**config.mk**
```make
export PLATFORM = asap7
export DESIGN_NAME = qcl_differentiator
export DESIGN_NICKNAME = d
export VERILOG_FILES = /design/src/rtl/qcl_differentiator_pkg.sv /design/src/rtl/qcl_add_sub.sv /design/src/rtl/qcl_differentiator.sv
export SDC_FILE = /design/constraint.sdc
export NUM_CORES = 1
export LEC_CHECK = 0
export BUFFER_PORTS_ARGS = -buffer_cell BUFx3_ASAP7_75t_R
export CORE_MARGIN = 2
export CORE_UTILIZATION = 54
export CORNER = BC
export DETAILED_ROUTE_END_ITERATION = 7
export PLACE_DENSITY_LB_ADDON = 0.12
export SLEW_MARGIN = 20
export SYNTH_ARGS = -nofsm -noshare
export SYNTH_HDL_FRONTEND = slang
export SYNTH_SLANG_ARGS = --single-unit
```
**constraint.sdc**
```tcl
# times in ps, capacitances in fF
create_clock -name clk_i -period 680 [get_ports clk_i]
set_input_delay 0 -clock clk_i [delete_from_list [all_inputs] [get_ports clk_i]]
set_output_delay 0 -clock clk_i [all_outputs]
set_load 1 [all_outputs]
```
**src/rtl/qcl_differentiator_pkg.sv**
```systemverilog
`default_nettype none
// +--------------------------------------------------------------------------+
// | qcl_differentiator_pkg: shared types and helpers for qcl_differentiator  |
// | Rev 1.0                                                                  |
// +--------------------------------------------------------------------------+
package qcl_differentiator_pkg;

  typedef enum logic [0:0] {
    e_diff_empty  = 1'b0,
    e_diff_primed = 1'b1
  } diff_state_e;

  // Signed overflow of a - b: operands of opposite sign and the result sign flipped away from a.
  function automatic logic sub_overflow(input logic a_msb, input logic b_msb, input logic d_msb);
    return (a_msb ^ b_msb) & (d_msb ^ a_msb);
  endfunction

endpackage
`default_nettype wire

```
**src/rtl/qcl_add_sub.sv**
```systemverilog
`default_nettype none
// +--------------------------------------------------------------------------+
// | qcl_add_sub: width-generic adder/subtractor with optional output pipe    |
// | Rev 1.0                                                                  |
// +--------------------------------------------------------------------------+
module qcl_add_sub #(
  parameter int width_p          = 8,
  parameter int is_add_not_sub_p = 1,
  parameter int latency_p        = 0,
  parameter int harden_p         = 0
) (
  input  logic               clk_i,
  input  logic               reset_ni,
  input  logic [width_p-1:0] a_i,
  input  logic [width_p-1:0] b_i,
  output logic [width_p-1:0] o
);

  logic [width_p-1:0] w_result;
  logic               unused_harden;

  assign w_result      = (is_add_not_sub_p != 0) ? (a_i + b_i) : (a_i - b_i);
  // Hardening selects a vendor macro on ASIC flows; the generic build is plain logic.
  assign unused_harden = ^harden_p;

  if (latency_p == 0) begin : g_comb
    logic unused_clk;
    assign unused_clk = clk_i ^ reset_ni;
    assign o = w_result;
  end else begin : g_pipe
    logic [width_p-1:0] r_pipe [latency_p];
    always_ff @(posedge clk_i or negedge reset_ni) begin
      if (!reset_ni) begin
        for (int i = 0; i < latency_p; i++) r_pipe[i] <= '0;
      end else begin
        r_pipe[0] <= w_result;
        for (int i = 1; i < latency_p; i++) r_pipe[i] <= r_pipe[i-1];
      end
    end
    assign o = r_pipe[latency_p-1];
  end

endmodule
`default_nettype wire

```
**src/rtl/qcl_differentiator.sv**
```systemverilog
`default_nettype none
// +--------------------------------------------------------------------------+
// | qcl_differentiator: streaming first difference, inverse of the running   |
// | sum accumulator. QCL_DIFFERENTIATOR_OVF_EN adds a signed overflow flag.  |
// | Rev 1.0                                                                  |
// +--------------------------------------------------------------------------+
module qcl_differentiator
  import qcl_differentiator_pkg::*;
#(
  parameter int width_p  = 8,
  parameter int harden_p = 0
) (
  input  logic               clk_i,
  input  logic               reset_ni,
  input  logic               clear_i,
  input  logic               v_i,
  input  logic [width_p-1:0] data_i,
  output logic               ready_o,
  output logic               v_o,
  output logic [width_p-1:0] diff_o,
  output logic               first_o,
`ifdef QCL_DIFFERENTIATOR_OVF_EN
  output logic               ovf_o,
`endif
  input  logic               yumi_i
);

  diff_state_e        r_state, w_state_next;
  logic [width_p-1:0] r_prev;
  logic [width_p-1:0] w_prev_used;
  logic [width_p-1:0] w_diff;
  logic               w_accept;
  logic               w_first;

  assign ready_o  = ~v_o | yumi_i;
  assign w_accept = v_i & ready_o;

  // A clear in the same cycle as an accept restarts the stream at that very sample.
  assign w_prev_used = clear_i ? '0 : r_prev;
  assign w_first     = clear_i | (r_state == e_diff_empty);

  qcl_add_sub #(
    .width_p         (width_p),
    .is_add_not_sub_p(0),
    .latency_p       (0),
    .harden_p        (harden_p)
  ) u_sub (
    .clk_i   (clk_i),
    .reset_ni(reset_ni),
    .a_i     (data_i),
    .b_i     (w_prev_used),
    .o       (w_diff)
  );

  always_ff @(posedge clk_i or negedge reset_ni) begin
    if (!reset_ni) r_state <= e_diff_empty;
    else           r_state <= w_state_next;
  end

  always_comb begin
    w_state_next = r_state;
    if (w_accept)     w_state_next = e_diff_primed;
    else if (clear_i) w_state_next = e_diff_empty;
  end

  always_ff @(posedge clk_i or negedge reset_ni) begin
    if (!reset_ni) begin
      r_prev  <= '0;
      v_o     <= 1'b0;
      diff_o  <= '0;
      first_o <= 1'b0;
    end else if (w_accept) begin
      r_prev  <= data_i;
      v_o     <= 1'b1;
      diff_o  <= w_diff;
      first_o <= w_first;
    end else begin
      if (yumi_i)  v_o    <= 1'b0;
      if (clear_i) r_prev <= '0;
    end
  end

`ifdef QCL_DIFFERENTIATOR_OVF_EN
  logic w_ovf;
  assign w_ovf = sub_overflow(data_i[width_p-1], w_prev_used[width_p-1], w_diff[width_p-1]);

  always_ff @(posedge clk_i or negedge reset_ni) begin
    if (!reset_ni)     ovf_o <= 1'b0;
    else if (w_accept) ovf_o <= w_ovf;
  end
`endif

endmodule
`default_nettype wire

```
* Word level (Yosys, flattened, before mapping)
Cells that the tools add are included.
** Word-level totals
- Bits in registers :: 19
- Input port bits :: 13
- Output and inout bits :: 11
- Word-level logic and storage cells :: 19
** Operators by class
- Add/sub/neg operators :: 1
- Multiplexer cells :: 6
- Bitwise logic cells :: 5
- Reduce and logical (&&, ||, !) cells :: 2
** Operators with widths (number)
- $mux W8 :: 2
- $sub A8 B8 Y8 :: 1
- $mux W1 :: 4
- $reduce_bool A2 Y1 :: 2
- $not A1 Y1 :: 2
- $or A1 B1 Y1 :: 2
- $and A1 B1 Y1 :: 1

* Longest topological paths before layout
Gate-level depths: netlist (run 1).
- Depth after elaboration :: 4
- Depth in mapped cells :: 10
- Mapped depth without buffers :: 8

* Hierarchy
From an unflattened synthesis (run 1), not the netlist that was laid out.
** Second synthesis, totals
- Cell total of the unflattened synthesis :: 133
- Area, all modules :: 18.560 um2
** Modules (own cells, without submodules)
- qcl_differentiator :: instances 1, cells each 82, area an instance 12.685 um2, sequential area each 7.203 um2
- qcl_add_sub :: instances 1, cells each 51, area an instance 5.876 um2, sequential area each 0.000 um2

* Worst setup path before layout (run 1)
OpenSTA, ideal clock, no wires.
- Kind :: flip-flop to flip-flop
- From :: register r_prev[0]
- To :: register diff_o[6]
- Setup time :: 5.9 ps
- Arrival time :: 231.4 ps
- Required time :: 674.1 ps
- Path slack :: 442.7 ps
- Cell stages (with the launch flop) :: 9
- Path buffers :: 0
- Period minus slack after synthesis :: 237.3 ps
- Cells stage by stage :: DFFASRHQNx1 -> OR3x1 -> INVx1 -> FAx1 -> AO22x2 -> OR3x2 -> AO211x2 -> OA211x2 -> OA211x2
** Between the ends
- Word-level cells in the longest chain between the ends :: 2
** Ends and longest elaborated chain
- start: declaration :: line qcl_differentiator.sv:29 : logic [width_p-1:0] r_prev;
- start signal: assignment :: line qcl_differentiator.sv:73 : r_prev <= data_i;
- $mux W8
- $sub A8 B8 Y8 :: line qcl_add_sub.sv:22 : assign w_result = (is_add_not_sub_p != 0) ? (a_i + b_i) : (a_i - b_i);
- end signal: assignment :: line qcl_differentiator.sv:75 : diff_o <= w_diff;
- end: declaration :: line qcl_differentiator.sv:20 : output logic [width_p-1:0] diff_o,
No other way between the ends.
A chain may end at the register's enable or synchronous reset.

* Worst setup path after layout (run 1)
Same ends and word-level chain as after synthesis.

==> results of run 1 <==
## state kept, by name (all words and copies together), names as in the netlist
signal   cells
diff_o       8
r_prev       8
first_o      1
r_state      1
v_o          1
## synthesized netlist by cell type
library cell,number,area [um2]
OAI21x1,6,0.6998
INVx1,19,0.8311
OA21x2,12,1.225
AO31x2,1,0.2333
AO221x1,3,0.4374
AO211x2,3,0.6998
OA211x2,4,0.4666
OR3x2,1,0.1021
OA31x2,1,0.2187
OR2x4,2,0.2333
OA22x2,1,0.1458
NOR2x1,8,0.6998
BUFx2,9,0.6561
NAND2x1,15,1.312
OAI22x1,1,0.1458
AOI21x1,1,0.1166
AND2x2,6,0.5249
NAND3x1,1,0.1604
AND3x1,4,0.3499
OR3x1,11,0.9623
OR4x1,3,0.3062
AO22x2,1,0.1458
NOR3x1,1,0.1604
BUFx3,2,0.1750
XNOR2x2,8,1.283
DFFASRHQNx1,19,7.203
BUFx6f,3,0.4374
MAJx2,1,0.1312
OR2x2,5,0.4374
FAx1,1,0.2041
TIEHIx1,1,0.04374
AO21x1,16,1.400
## what timing repair did
action,CTS,global route
gates resized for setup,0,0
setup buffers,0,0
hold endpoints to repair,29,0
hold buffers,26,0
## layer usage
layer,part of all wire [%],track usage [%]
M7,0,0
M6,0,0
M5,4.1,1.811
M4,6.7,1.357
M3,51,9.781
M2,37,10.29
## cell type report
class	count	area (um2)	area share [%]
multi-input cells	117	12.80	47.05
well taps	46	1.341	4.930
inverters	19	0.8311	3.055
clock buffers	4	0.2916	1.072
flip-flops and latches	19	7.203	26.47
tie cells	19	0.8311	3.055
repair buffers	49	3.907	14.36
## worst reg2reg max path: stages, from the launching register on
cell         delay (ps)
DFFASRHQNx1          53
OR3x1                24
INVx1                13
FAx1                 30
AO22x2               31
OR3x2                29
AO211x2              18
OA211x2              24
OA211x2              27
## path summary, 6_finish.rpt
kind / endpoint / slack (ps) / depth (start not counted)
min in group asynchronous: r_prev[4] / 4 / 4
max in group asynchronous: r_prev[5] / 662 / 4
hold / removal: r_prev[1] / 2 / 4
setup / recovery: diff_o[6] / 430 / 8
setup reg to reg: diff_o[6] / 430 / 8
hold reg to reg: r_state / 38 / 1
## power by group through the flow
stage / sequential [W] / combinational (W) / clock [W]
after floorplan: 0.0000458 / 0.0000376 / 0
after global placement: 0.0000472 / 0.0000457 / 0
after detailed placement: 0.0000473 / 0.0000462 / 0
after CTS: 0.0000463 / 0.0000497 / 0.0000222
after global routing: 0.0000467 / 0.0000518 / 0.0000234
final: 0.0000463 / 0.0000494 / 0.0000217
## cells by family (layout without fill, tap and decap cells)
kind of cell	count (synthesis)	in the layout	synth area share (%)
AND/OR/NAND/NOR	57	57	23.70
AO/OA/AOI/OAI	50	50	26.79
buffers and inverters	33	72	9.480
flip-flops	19	19	32.52
XOR/XNOR	8	8	5.793
adder cells (fa/ha/maj)	2	2	1.514
other	1	19	0.1975
## through the flow
| step | cells | setup WS [ps] | total power [W] | cell area, um2 | utilization (%) |
|---|---|---|---|---|---|
| after floorplan | 188 | 442.7 | 0.00008342 | 22.93 | - |
| after global routing | 273 | 424.8 | 0.0001218 | 27.21 | 69.34 |
| after global placement | 243 | 438.4 | 0.00009290 | 25.02 | 63.77 |
| after detailed placement | 243 | 433.4 | 0.00009356 | 25.02 | 63.77 |
| after CTS | 273 | 430.4 | 0.0001182 | 27.21 | 69.34 |
| final | 273 | 429.9 | 0.0001173 | 27.21 | 69.34 |
==> impl_metrics.py, run 1 <==
metrics = {
    "min_path": {
        "hold_path.class": "in -> reg",
        "hold_path.startpoint": "data_i[1]",
    },
    "grt": {
        "gr-usage-all-layers_pct": 4.794,
        "overflow": 0,
        "grt_start_max_net_pins": 29,
        "vias_in_the_first_global_route": 1542,
        "grt_pass1_wl_um": 702,
    },
    "timing": {
        "fmax_ghz": 3.998,
        "final_min_period_over_clock_period_pct": 36.78,
        "finalSetupViolations": 0,
        "final_hold_vio_count": 0,
        "layout_min_cycle_time_ps": 250.1,
        "clock-skew-final_ps": 3.311,
        "transition_time_at_the_pin_with_the_least_slew_margin_ps": 118.6,
        "slew_violations": 0,
        "tns_ps": 0,
        "fin_worst_hold_slack_ps": 1.811,
        "relSlewSlack_pct": 62.94,
        "grt_setup_unrepaired": "false",
    },
    "route": {
        "post_drt_via_cell_ratio": 6.018,
        "drt_iter0_drc": 30,
        "m4WireLength_um": 28,
        "m3_length_um": 213,
        "drt_pre_antenna_iters": 3,
        "wl_um": 415,
        "wl_m2_um": 155,
        "wl_per_cell_um": 1.520,
        "drc": 0,
        "dr_total_vias": 1643,
        "postRouteAntennaNets": 0,
    },
    "synthesis": {
        "ys_seq_elements": 19,
        "syn-instance-count": 170,
        "synth_cell_types": 32,
        "avgSynthCellArea_um2": 0.1303,
        "mappedNetlistArea_um2": 22.15,
        "synth.yosys.seq_area_share_pct": 32.52,
        "yosysWarningCount": 1,
    },
    "clock_tree": {
        "clkLatencyLatePin_ps": 35,
        "clk_path_buf_depth": 2,
        "numCtsBuffers": 3,
        "htree_num_levels": 1,
        "cts_tree": "built",
        "path_clk_slew_ps": 26,
        "clockRootBuffer": "BUFx2",
        "tritoncts_num_sinks": 19,
    },
    "run_status": {
        "run_status": "finished clean",
    },
    "critical_path": {
        "cp_top_family": "compound AO/OA/AOI/OAI gates",
        "worst_r2r_startpoint": "r_prev[0]",
        "cp.required_ps": 712,
        "crit_type": "reg -> reg",
        "path_buf_inv": 1,
        "cp_slowest_stage_delay_ps": 53,
        "crit_top_cell": "OA211x2",
        "library_cell_contributing_the_largest_single_delay_on_the_critical_path": "DFFASRHQNx1",
        "worstSetupStartpoint": "r_prev[0]",
        "crit_path_dat_ps": 282,
        "timing.critical_path.cells": "OR3x1 > INVx1 > FAx1 > AO22x2 > OR3x2 > AO211x2 > OA211x2 > OA211x2",
        "path_max_fanout": 5,
        "start_kind": "register",
        "worst_setup_path_end_kind": "register",
    },
    "power_and_ir_drop": {
        "reported_leakage_power_nw": 14.57,
        "share_seq_of_total_power_pct": 39.4,
        "sw_frac_of_total_pct": 34.59,
        "pwr-share-comb_pct": 42.1,
        "vdd_ir_drop_max_mv": 1.400,
        "power_switching_w": 0.00004059,
        "power_frac_clock_pct": 18.5,
        "p_int_w": 0.00007673,
        "power.density_cell_area_mw_per_mm2": 4313,
    },
    "placement": {
        "hpwl_um": 299.7,
        "globalplace.congestion": 0.4903,
        "port_buffers": 23,
    },
    "floorplan": {
        "die_w_um": 10.40,
        "die-area_um2": 108.2,
        "core_area_um2": 39.23,
        "num_rows": 23,
        "initial_utilization_pct": 56.45,
        "ioPinCount": 24,
        "die_height_um": 10.40,
    },
    "layout": {
        "count_of_fill_cells_added_during_filler_insertion": 229,
        "commonest_non_fill_non_tap_cells_in_the_layout": "BUFx2, BUFx3, INVx1, DFFASRHQNx1, TIEHIx1",
        "syn2layout_area_growth_pct": 22.84,
        "final_common_cell": "BUFx2",
        "num_antenna_cells": 0,
        "finish.net_count": 242,
        "drive_gt1_share_pct": 43.61,
    },
    "job": {
        "timing.max_cap.violations": 0,
    },
}
No activity file was read; power rests on OpenSTA's default activity.
==> inputs of run 2 (changes only) <==
Settings changed: CORE_UTILIZATION 54 to 52.
Clock period 680 ps to 220 ps, I/O delays scaled along.
==> run 2 against run 1 <==
The run now ends with setup timing unresolved. Maximum frequency increased by 6.7%. Non-clock buffer count increased by 9. Sequential power increased to 3.1 times the previous value. Die area increased by 2.4%. Global-route usage about the same. Via count increased by 3.8%. Critical path depth unchanged. Total power increased to 3.2 times the previous value. Clock-buffer cell count unchanged. Utilization increased by 0.88 points. Critical path type unchanged. Largest cell class unchanged.
==> impl_metrics.py, run 2 (same netlist as run 1, synthesis figures left out) <==
metrics = {
    "placement": {
        "hpwl_um": 330.6,
        "globalplace.congestion": 0.4916,
        "port_buffers": 23,
        "dp.cells": 253,
    },
    "power_and_ir_drop": {
        "power_switching_w": 0.0001265,
        "p_int_w": 0.0002434,
        "share_seq_of_total_power_pct": 38.3,
        "reported_leakage_power_nw": 15.40,
        "pwr-share-comb_pct": 43.8,
        "power_frac_clock_pct": 17.9,
        "sw_frac_of_total_pct": 34.21,
        "power.density_cell_area_mw_per_mm2": 13200,
        "vdd_ir_drop_max_mv": 4.185,
    },
    "critical_path": {
        "cp.required_ps": 252,
        "path_max_fanout": 5,
        "crit_path_dat_ps": 266,
        "start_kind": "register",
        "crit_type": "reg -> reg",
        "worstSetupStartpoint": "r_prev[0]",
        "worst_setup_path_end_kind": "register",
        "worst_r2r_startpoint": "r_prev[0]",
    },
    "timing": {
        "clock-skew-final_ps": 2.557,
        "relSlewSlack_pct": 80.15,
        "grt_setup_unrepaired": "true",
        "layout_min_cycle_time_ps": 234.4,
        "tns_ps": -18.14,
        "finalSetupViolations": 2,
        "fmax_ghz": 4.267,
        "transition_time_at_the_pin_with_the_least_slew_margin_ps": 63.53,
        "final_min_period_over_clock_period_pct": 106.5,
        "setup_ws_ps": -14.37,
        "slew_violations": 0,
        "final_hold_vio_count": 0,
    },
    "clock_tree": {
        "clk_path_buf_depth": 2,
        "path_clk_slew_ps": 26,
        "numCtsBuffers": 3,
        "cts_tree": "built",
        "clockRootBuffer": "BUFx2",
        "htree_num_levels": 1,
        "clkLatencyLatePin_ps": 34,
        "cts.repair_timing.setup_buffer_count": 0,
        "tritoncts_num_sinks": 19,
    },
    "floorplan": {
        "initial_utilization_pct": 55.50,
        "core_area_um2": 39.91,
        "num_rows": 23,
        "die-area_um2": 110.8,
        "ioPinCount": 24,
        "die_w_um": 10.53,
        "die_height_um": 10.53,
    },
    "route": {
        "dr_total_vias": 1706,
        "drc": 0,
        "m3_length_um": 223,
        "drt_pre_antenna_iters": 4,
        "drt_iter0_drc": 57,
        "routed.top_layer": "M5",
        "post_drt_via_cell_ratio": 6.050,
        "postRouteAntennaNets": 0,
        "wl_um": 433,
        "wl_m2_um": 165,
        "wl_per_cell_um": 1.535,
        "m4WireLength_um": 30,
    },
    "layout": {
        "finish.net_count": 251,
        "drive_gt1_share_pct": 46.19,
        "num_antenna_cells": 0,
        "largestRegisters": "diff_o (8), r_prev (8)",
        "postLayoutCoreUtil_pct": 70.22,
        "post_layout_nonfiller_instances": 282,
        "count_of_fill_cells_added_during_filler_insertion": 220,
        "syn2layout_area_growth_pct": 26.53,
        "commonest_non_fill_non_tap_cells_in_the_layout": "BUFx3, BUFx2, DFFASRHQNx1, TIEHIx1, INVx1",
        "final_common_cell": "BUFx3",
    },
    "grt": {
        "gr-usage-all-layers_pct": 4.836,
        "overflow": 0,
        "grt_pass1_wl_um": 706,
        "vias_in_the_first_global_route": 1535,
        "grt_start_max_net_pins": 23,
    },
    "min_path": {
        "hold_path.startpoint": "clear_i",
        "hold_path.class": "in -> reg",
    },
    "run_status": {
        "violations_in_the_final_reports": "setup timing",
        "run_status": "complete, but fails checks",
    },
    "job": {
        "timing.max_cap.violations": 0,
    },
}
[run 2: cell count changes in the layout (fill, tap and decap cells not counted)]
cell,previous run,this run
INVx2,0,1
INVx1,19,18
BUFx3,23,33
BUFx2,30,29
[run 2: layout make-up]
cell class	count	area [um2]	area share, %
multi-input cells	117	12.80	45.68
flip-flops and latches	19	7.203	25.70
repair buffers	58	4.709	16.81
well taps	46	1.341	4.787
inverters	19	0.8456	3.018
tie cells	19	0.8311	2.966
clock buffers	4	0.2916	1.041
[run 2: path summary, 6_finish.rpt]
kind | end | slack (ps) | cells after the start
worst max-delay path | diff_o[6] | -14 | 8
worst min-delay path | r_state | 1 | 3
worst max register to register | diff_o[6] | -14 | 8
worst min register to register | r_state | 38 | 1
max in group asynchronous | r_prev[7] | 202 | 4
min in group asynchronous | diff_o[1] | 3 | 4
[run 2: stage by stage]
stage | area (um2) | hold slack, ps | total power [W] | setup slack [ps]
2_1_floorplan | 22.96 | -16.90 | 0.0002580 | -12.35
3_5_place_dp | 25.91 | 3.525 | 0.0002977 | -11.89
6_report | 28.02 | 1.216 | 0.0003700 | -14.37
4_1_cts | 28.02 | 0.7496 | 0.0003724 | -14.93
3_3_place_gp | 25.91 | 3.623 | 0.0002953 | -8.021
5_1_grt | 28.02 | 0.4130 | 0.0003841 | -19.77
[run 2: per-layer routing]
| layer | up-vias | GRT usage [%] |
|---|---|---|
| M6 | 0 | 0 |
| M4 | 15 | 1.385 |
| M5 | 0 | 1.500 |
| M3 | 79 | 10.05 |
| M2 | 933 | 10.41 |
| M7 | - | 0 |
| M1 | 679 | - |
[run 2: power by group through the flow]
stage               sequential (W)  clock (W)  combinational [W]
global route              0.000143  0.0000713           0.000170
floorplan                 0.000142          0           0.000116
detailed placement        0.000145          0           0.000153
global placement          0.000145          0           0.000151
finish                    0.000142  0.0000664           0.000162
CTS                       0.000142  0.0000675           0.000163
[run 2: worst max-delay path, cell delays in order (launching register included)]
cell	delay, ps
DFFASRHQNx1	45
OR3x1	25
INVx2	9
FAx1	25
AO22x2	32
OR3x2	29
AO211x2	18
OA211x2	24
OA211x2	25
[run 2: repair_timing]
item / CTS / global route
pin swaps: 1 / 0
hold buffers: 25 / 0
endpoints found under the setup margin: 2 / 2
gates resized for setup: 0 / 0
hold endpoints to repair: 29 / 0
==> inputs of run 3 (changes only) <==
Settings changed: CORE_UTILIZATION 52 to 54.
Clock period 220 ps to 282 ps, I/O delays scaled along.
==> run 3 against run 2 <==
The flow now finishes without violations. Clock power shrank 23%. Cell area decreased by 2.8%. Final cell count shrank 3.2%. Critical endpoint unchanged. Largest power group unchanged.
==> impl_metrics.py, run 3 (same netlist as run 1, synthesis figures left out) <==
metrics = {
    "layout": {
        "finish.net_count": 242,
        "largestRegisters": "diff_o (8), r_prev (8)",
        "num_antenna_cells": 0,
        "commonest_non_fill_non_tap_cells_in_the_layout": "BUFx2, BUFx3, INVx1, DFFASRHQNx1, TIEHIx1",
        "final_common_cell": "BUFx2",
        "register_area_um2": 7.203,
        "postLayoutCoreUtil_pct": 69.42,
        "syn2layout_area_growth_pct": 22.98,
        "multi_input_area_um2": 12.80,
        "count_of_fill_cells_added_during_filler_insertion": 234,
        "drive_gt1_share_pct": 43.61,
    },
    "timing": {
        "layout_min_cycle_time_ps": 250.1,
        "slew_violations": 0,
        "relSlewSlack_pct": 79.85,
        "final_min_period_over_clock_period_pct": 88.67,
        "finalSetupViolations": 0,
        "fmax_ghz": 3.999,
        "transition_time_at_the_pin_with_the_least_slew_margin_ps": 64.49,
        "tns_ps": 0,
        "clock-skew-final_ps": 2.531,
        "grt_setup_unrepaired": "false",
        "final_hold_vio_count": 0,
        "setup_ws_ps": 31.94,
        "fin_worst_hold_slack_ps": 2.499,
    },
    "floorplan": {
        "die_w_um": 10.40,
        "num_rows": 23,
        "die-area_um2": 108.2,
        "die_height_um": 10.40,
        "ioPinCount": 24,
        "initial_utilization_pct": 56.45,
        "core_area_um2": 39.23,
    },
    "placement": {
        "hpwl_um": 304.8,
        "port_buffers": 23,
        "dp_worst_setup_slack_ps": 35.49,
        "globalplace.congestion": 0.4819,
    },
    "route": {
        "drt_pre_antenna_iters": 2,
        "post_drt_via_cell_ratio": 6.018,
        "wl_per_cell_um": 1.520,
        "wl_um": 415,
        "dr_total_vias": 1643,
        "drt_iter0_drc": 33,
        "drc": 0,
        "postRouteAntennaNets": 0,
    },
    "clock_tree": {
        "tritoncts_num_sinks": 19,
        "post_cts_resize_count": 0,
        "numCtsBuffers": 3,
        "htree_num_levels": 1,
        "clkLatencyLatePin_ps": 34,
        "path_clk_slew_ps": 25,
        "clk_path_buf_depth": 2,
        "clockRootBuffer": "BUFx2",
        "cts_tree": "built",
    },
    "power_and_ir_drop": {
        "sw_frac_of_total_pct": 34.32,
        "share_seq_of_total_power_pct": 39.6,
        "pwr-share-comb_pct": 42.2,
        "vdd_ir_drop_max_mv": 3.407,
        "power_frac_clock_pct": 18.2,
        "power_switching_w": 0.00009675,
        "p_int_w": 0.0001851,
        "reported_leakage_power_nw": 14.63,
        "power.density_cell_area_mw_per_mm2": 10350,
    },
    "critical_path": {
        "crit_path_dat_ps": 281,
        "worst_setup_path_end_kind": "register",
        "crit_type": "reg -> reg",
        "cp.required_ps": 313,
        "path_max_fanout": 5,
        "start_kind": "register",
    },
    "run_status": {
        "run_status": "finished clean",
    },
    "grt": {
        "overflow": 0,
        "grt_pass1_wl_um": 687,
        "vias_in_the_first_global_route": 1524,
        "gr-usage-all-layers_pct": 4.674,
        "grt_start_max_net_pins": 27,
    },
    "job": {
        "timing.max_cap.violations": 0,
    },
    "min_path": {
        "hold_path.class": "in -> reg",
    },
}
[run 3: area by class of cell]
| cell class | count | area share, % |
|---|---|---|
| Tap cell | 46 | 4.925 |
| Timing Repair Buffer | 49 | 14.45 |
| Sequential cell | 19 | 26.45 |
| Multi-Input combinational cell | 117 | 47.00 |
| Tie cell | 19 | 3.051 |
| Clock buffer | 4 | 1.071 |
| Inverter | 19 | 3.051 |
[run 3: per-stage QoR]
stage	instance area, um2	instances	total power, W
4_1_cts	27.24	273	0.0002841
3_3_place_gp	25.19	245	0.0002247
2_1_floorplan	22.93	188	0.0002011
6_report	27.24	273	0.0002819
3_5_place_dp	25.19	245	0.0002263
5_1_grt	27.24	273	0.0002924
[run 3: path summary, 6_finish.rpt]
| path | to | slack (ps) | start | cells past startpoint |
|---|---|---|---|---|
| max | diff_o[6] | 32 | r_prev[0] | 8 |
| min | r_prev[7] | 2 | data_i[7] | 4 |
| max reg2reg | diff_o[6] | 32 | r_prev[0] | 8 |
| min reg2reg | r_state | 38 | r_state | 1 |
| max in group asynchronous | r_prev[2] | 262 | reset_ni | 4 |
| min in group asynchronous | diff_o[5] | 5 | reset_ni | 4 |
[run 3: routing by layer]
layer / track usage, % / up-vias / wire length [um]
M1: - / 661 / -
M2: 10.20 / 893 / 165
M3: 9.585 / 70 / 204
M4: 1.321 / 19 / 27
M5: 1.509 / 0 / 17
M6: 0 / 0 / 0
M7: 0 / - / 0
[run 3: power by group through the flow]
stage | clock network [W] | logic, W | registers (W)
finish | 0.0000514 | 0.000119 | 0.000112
global route | 0.0000551 | 0.000125 | 0.000113
CTS | 0.0000524 | 0.000120 | 0.000112
detailed placement | 0 | 0.000112 | 0.000114
global placement | 0 | 0.000111 | 0.000114
floorplan | 0 | 0.0000906 | 0.000111
[run 3: worst max-delay path: stages (launching register included)]
cell         delay (ps)
DFFASRHQNx1          53
OR3x1                24
INVx1                12
FAx1                 30
AO22x2               30
OR3x2                29
AO211x2              18
OA211x2              24
OA211x2              27
[run 3: repair_timing]
action                                 CTS  global route
hold buffers                            24             0
setup buffers                            0             0
endpoints found under the hold margin   28             0
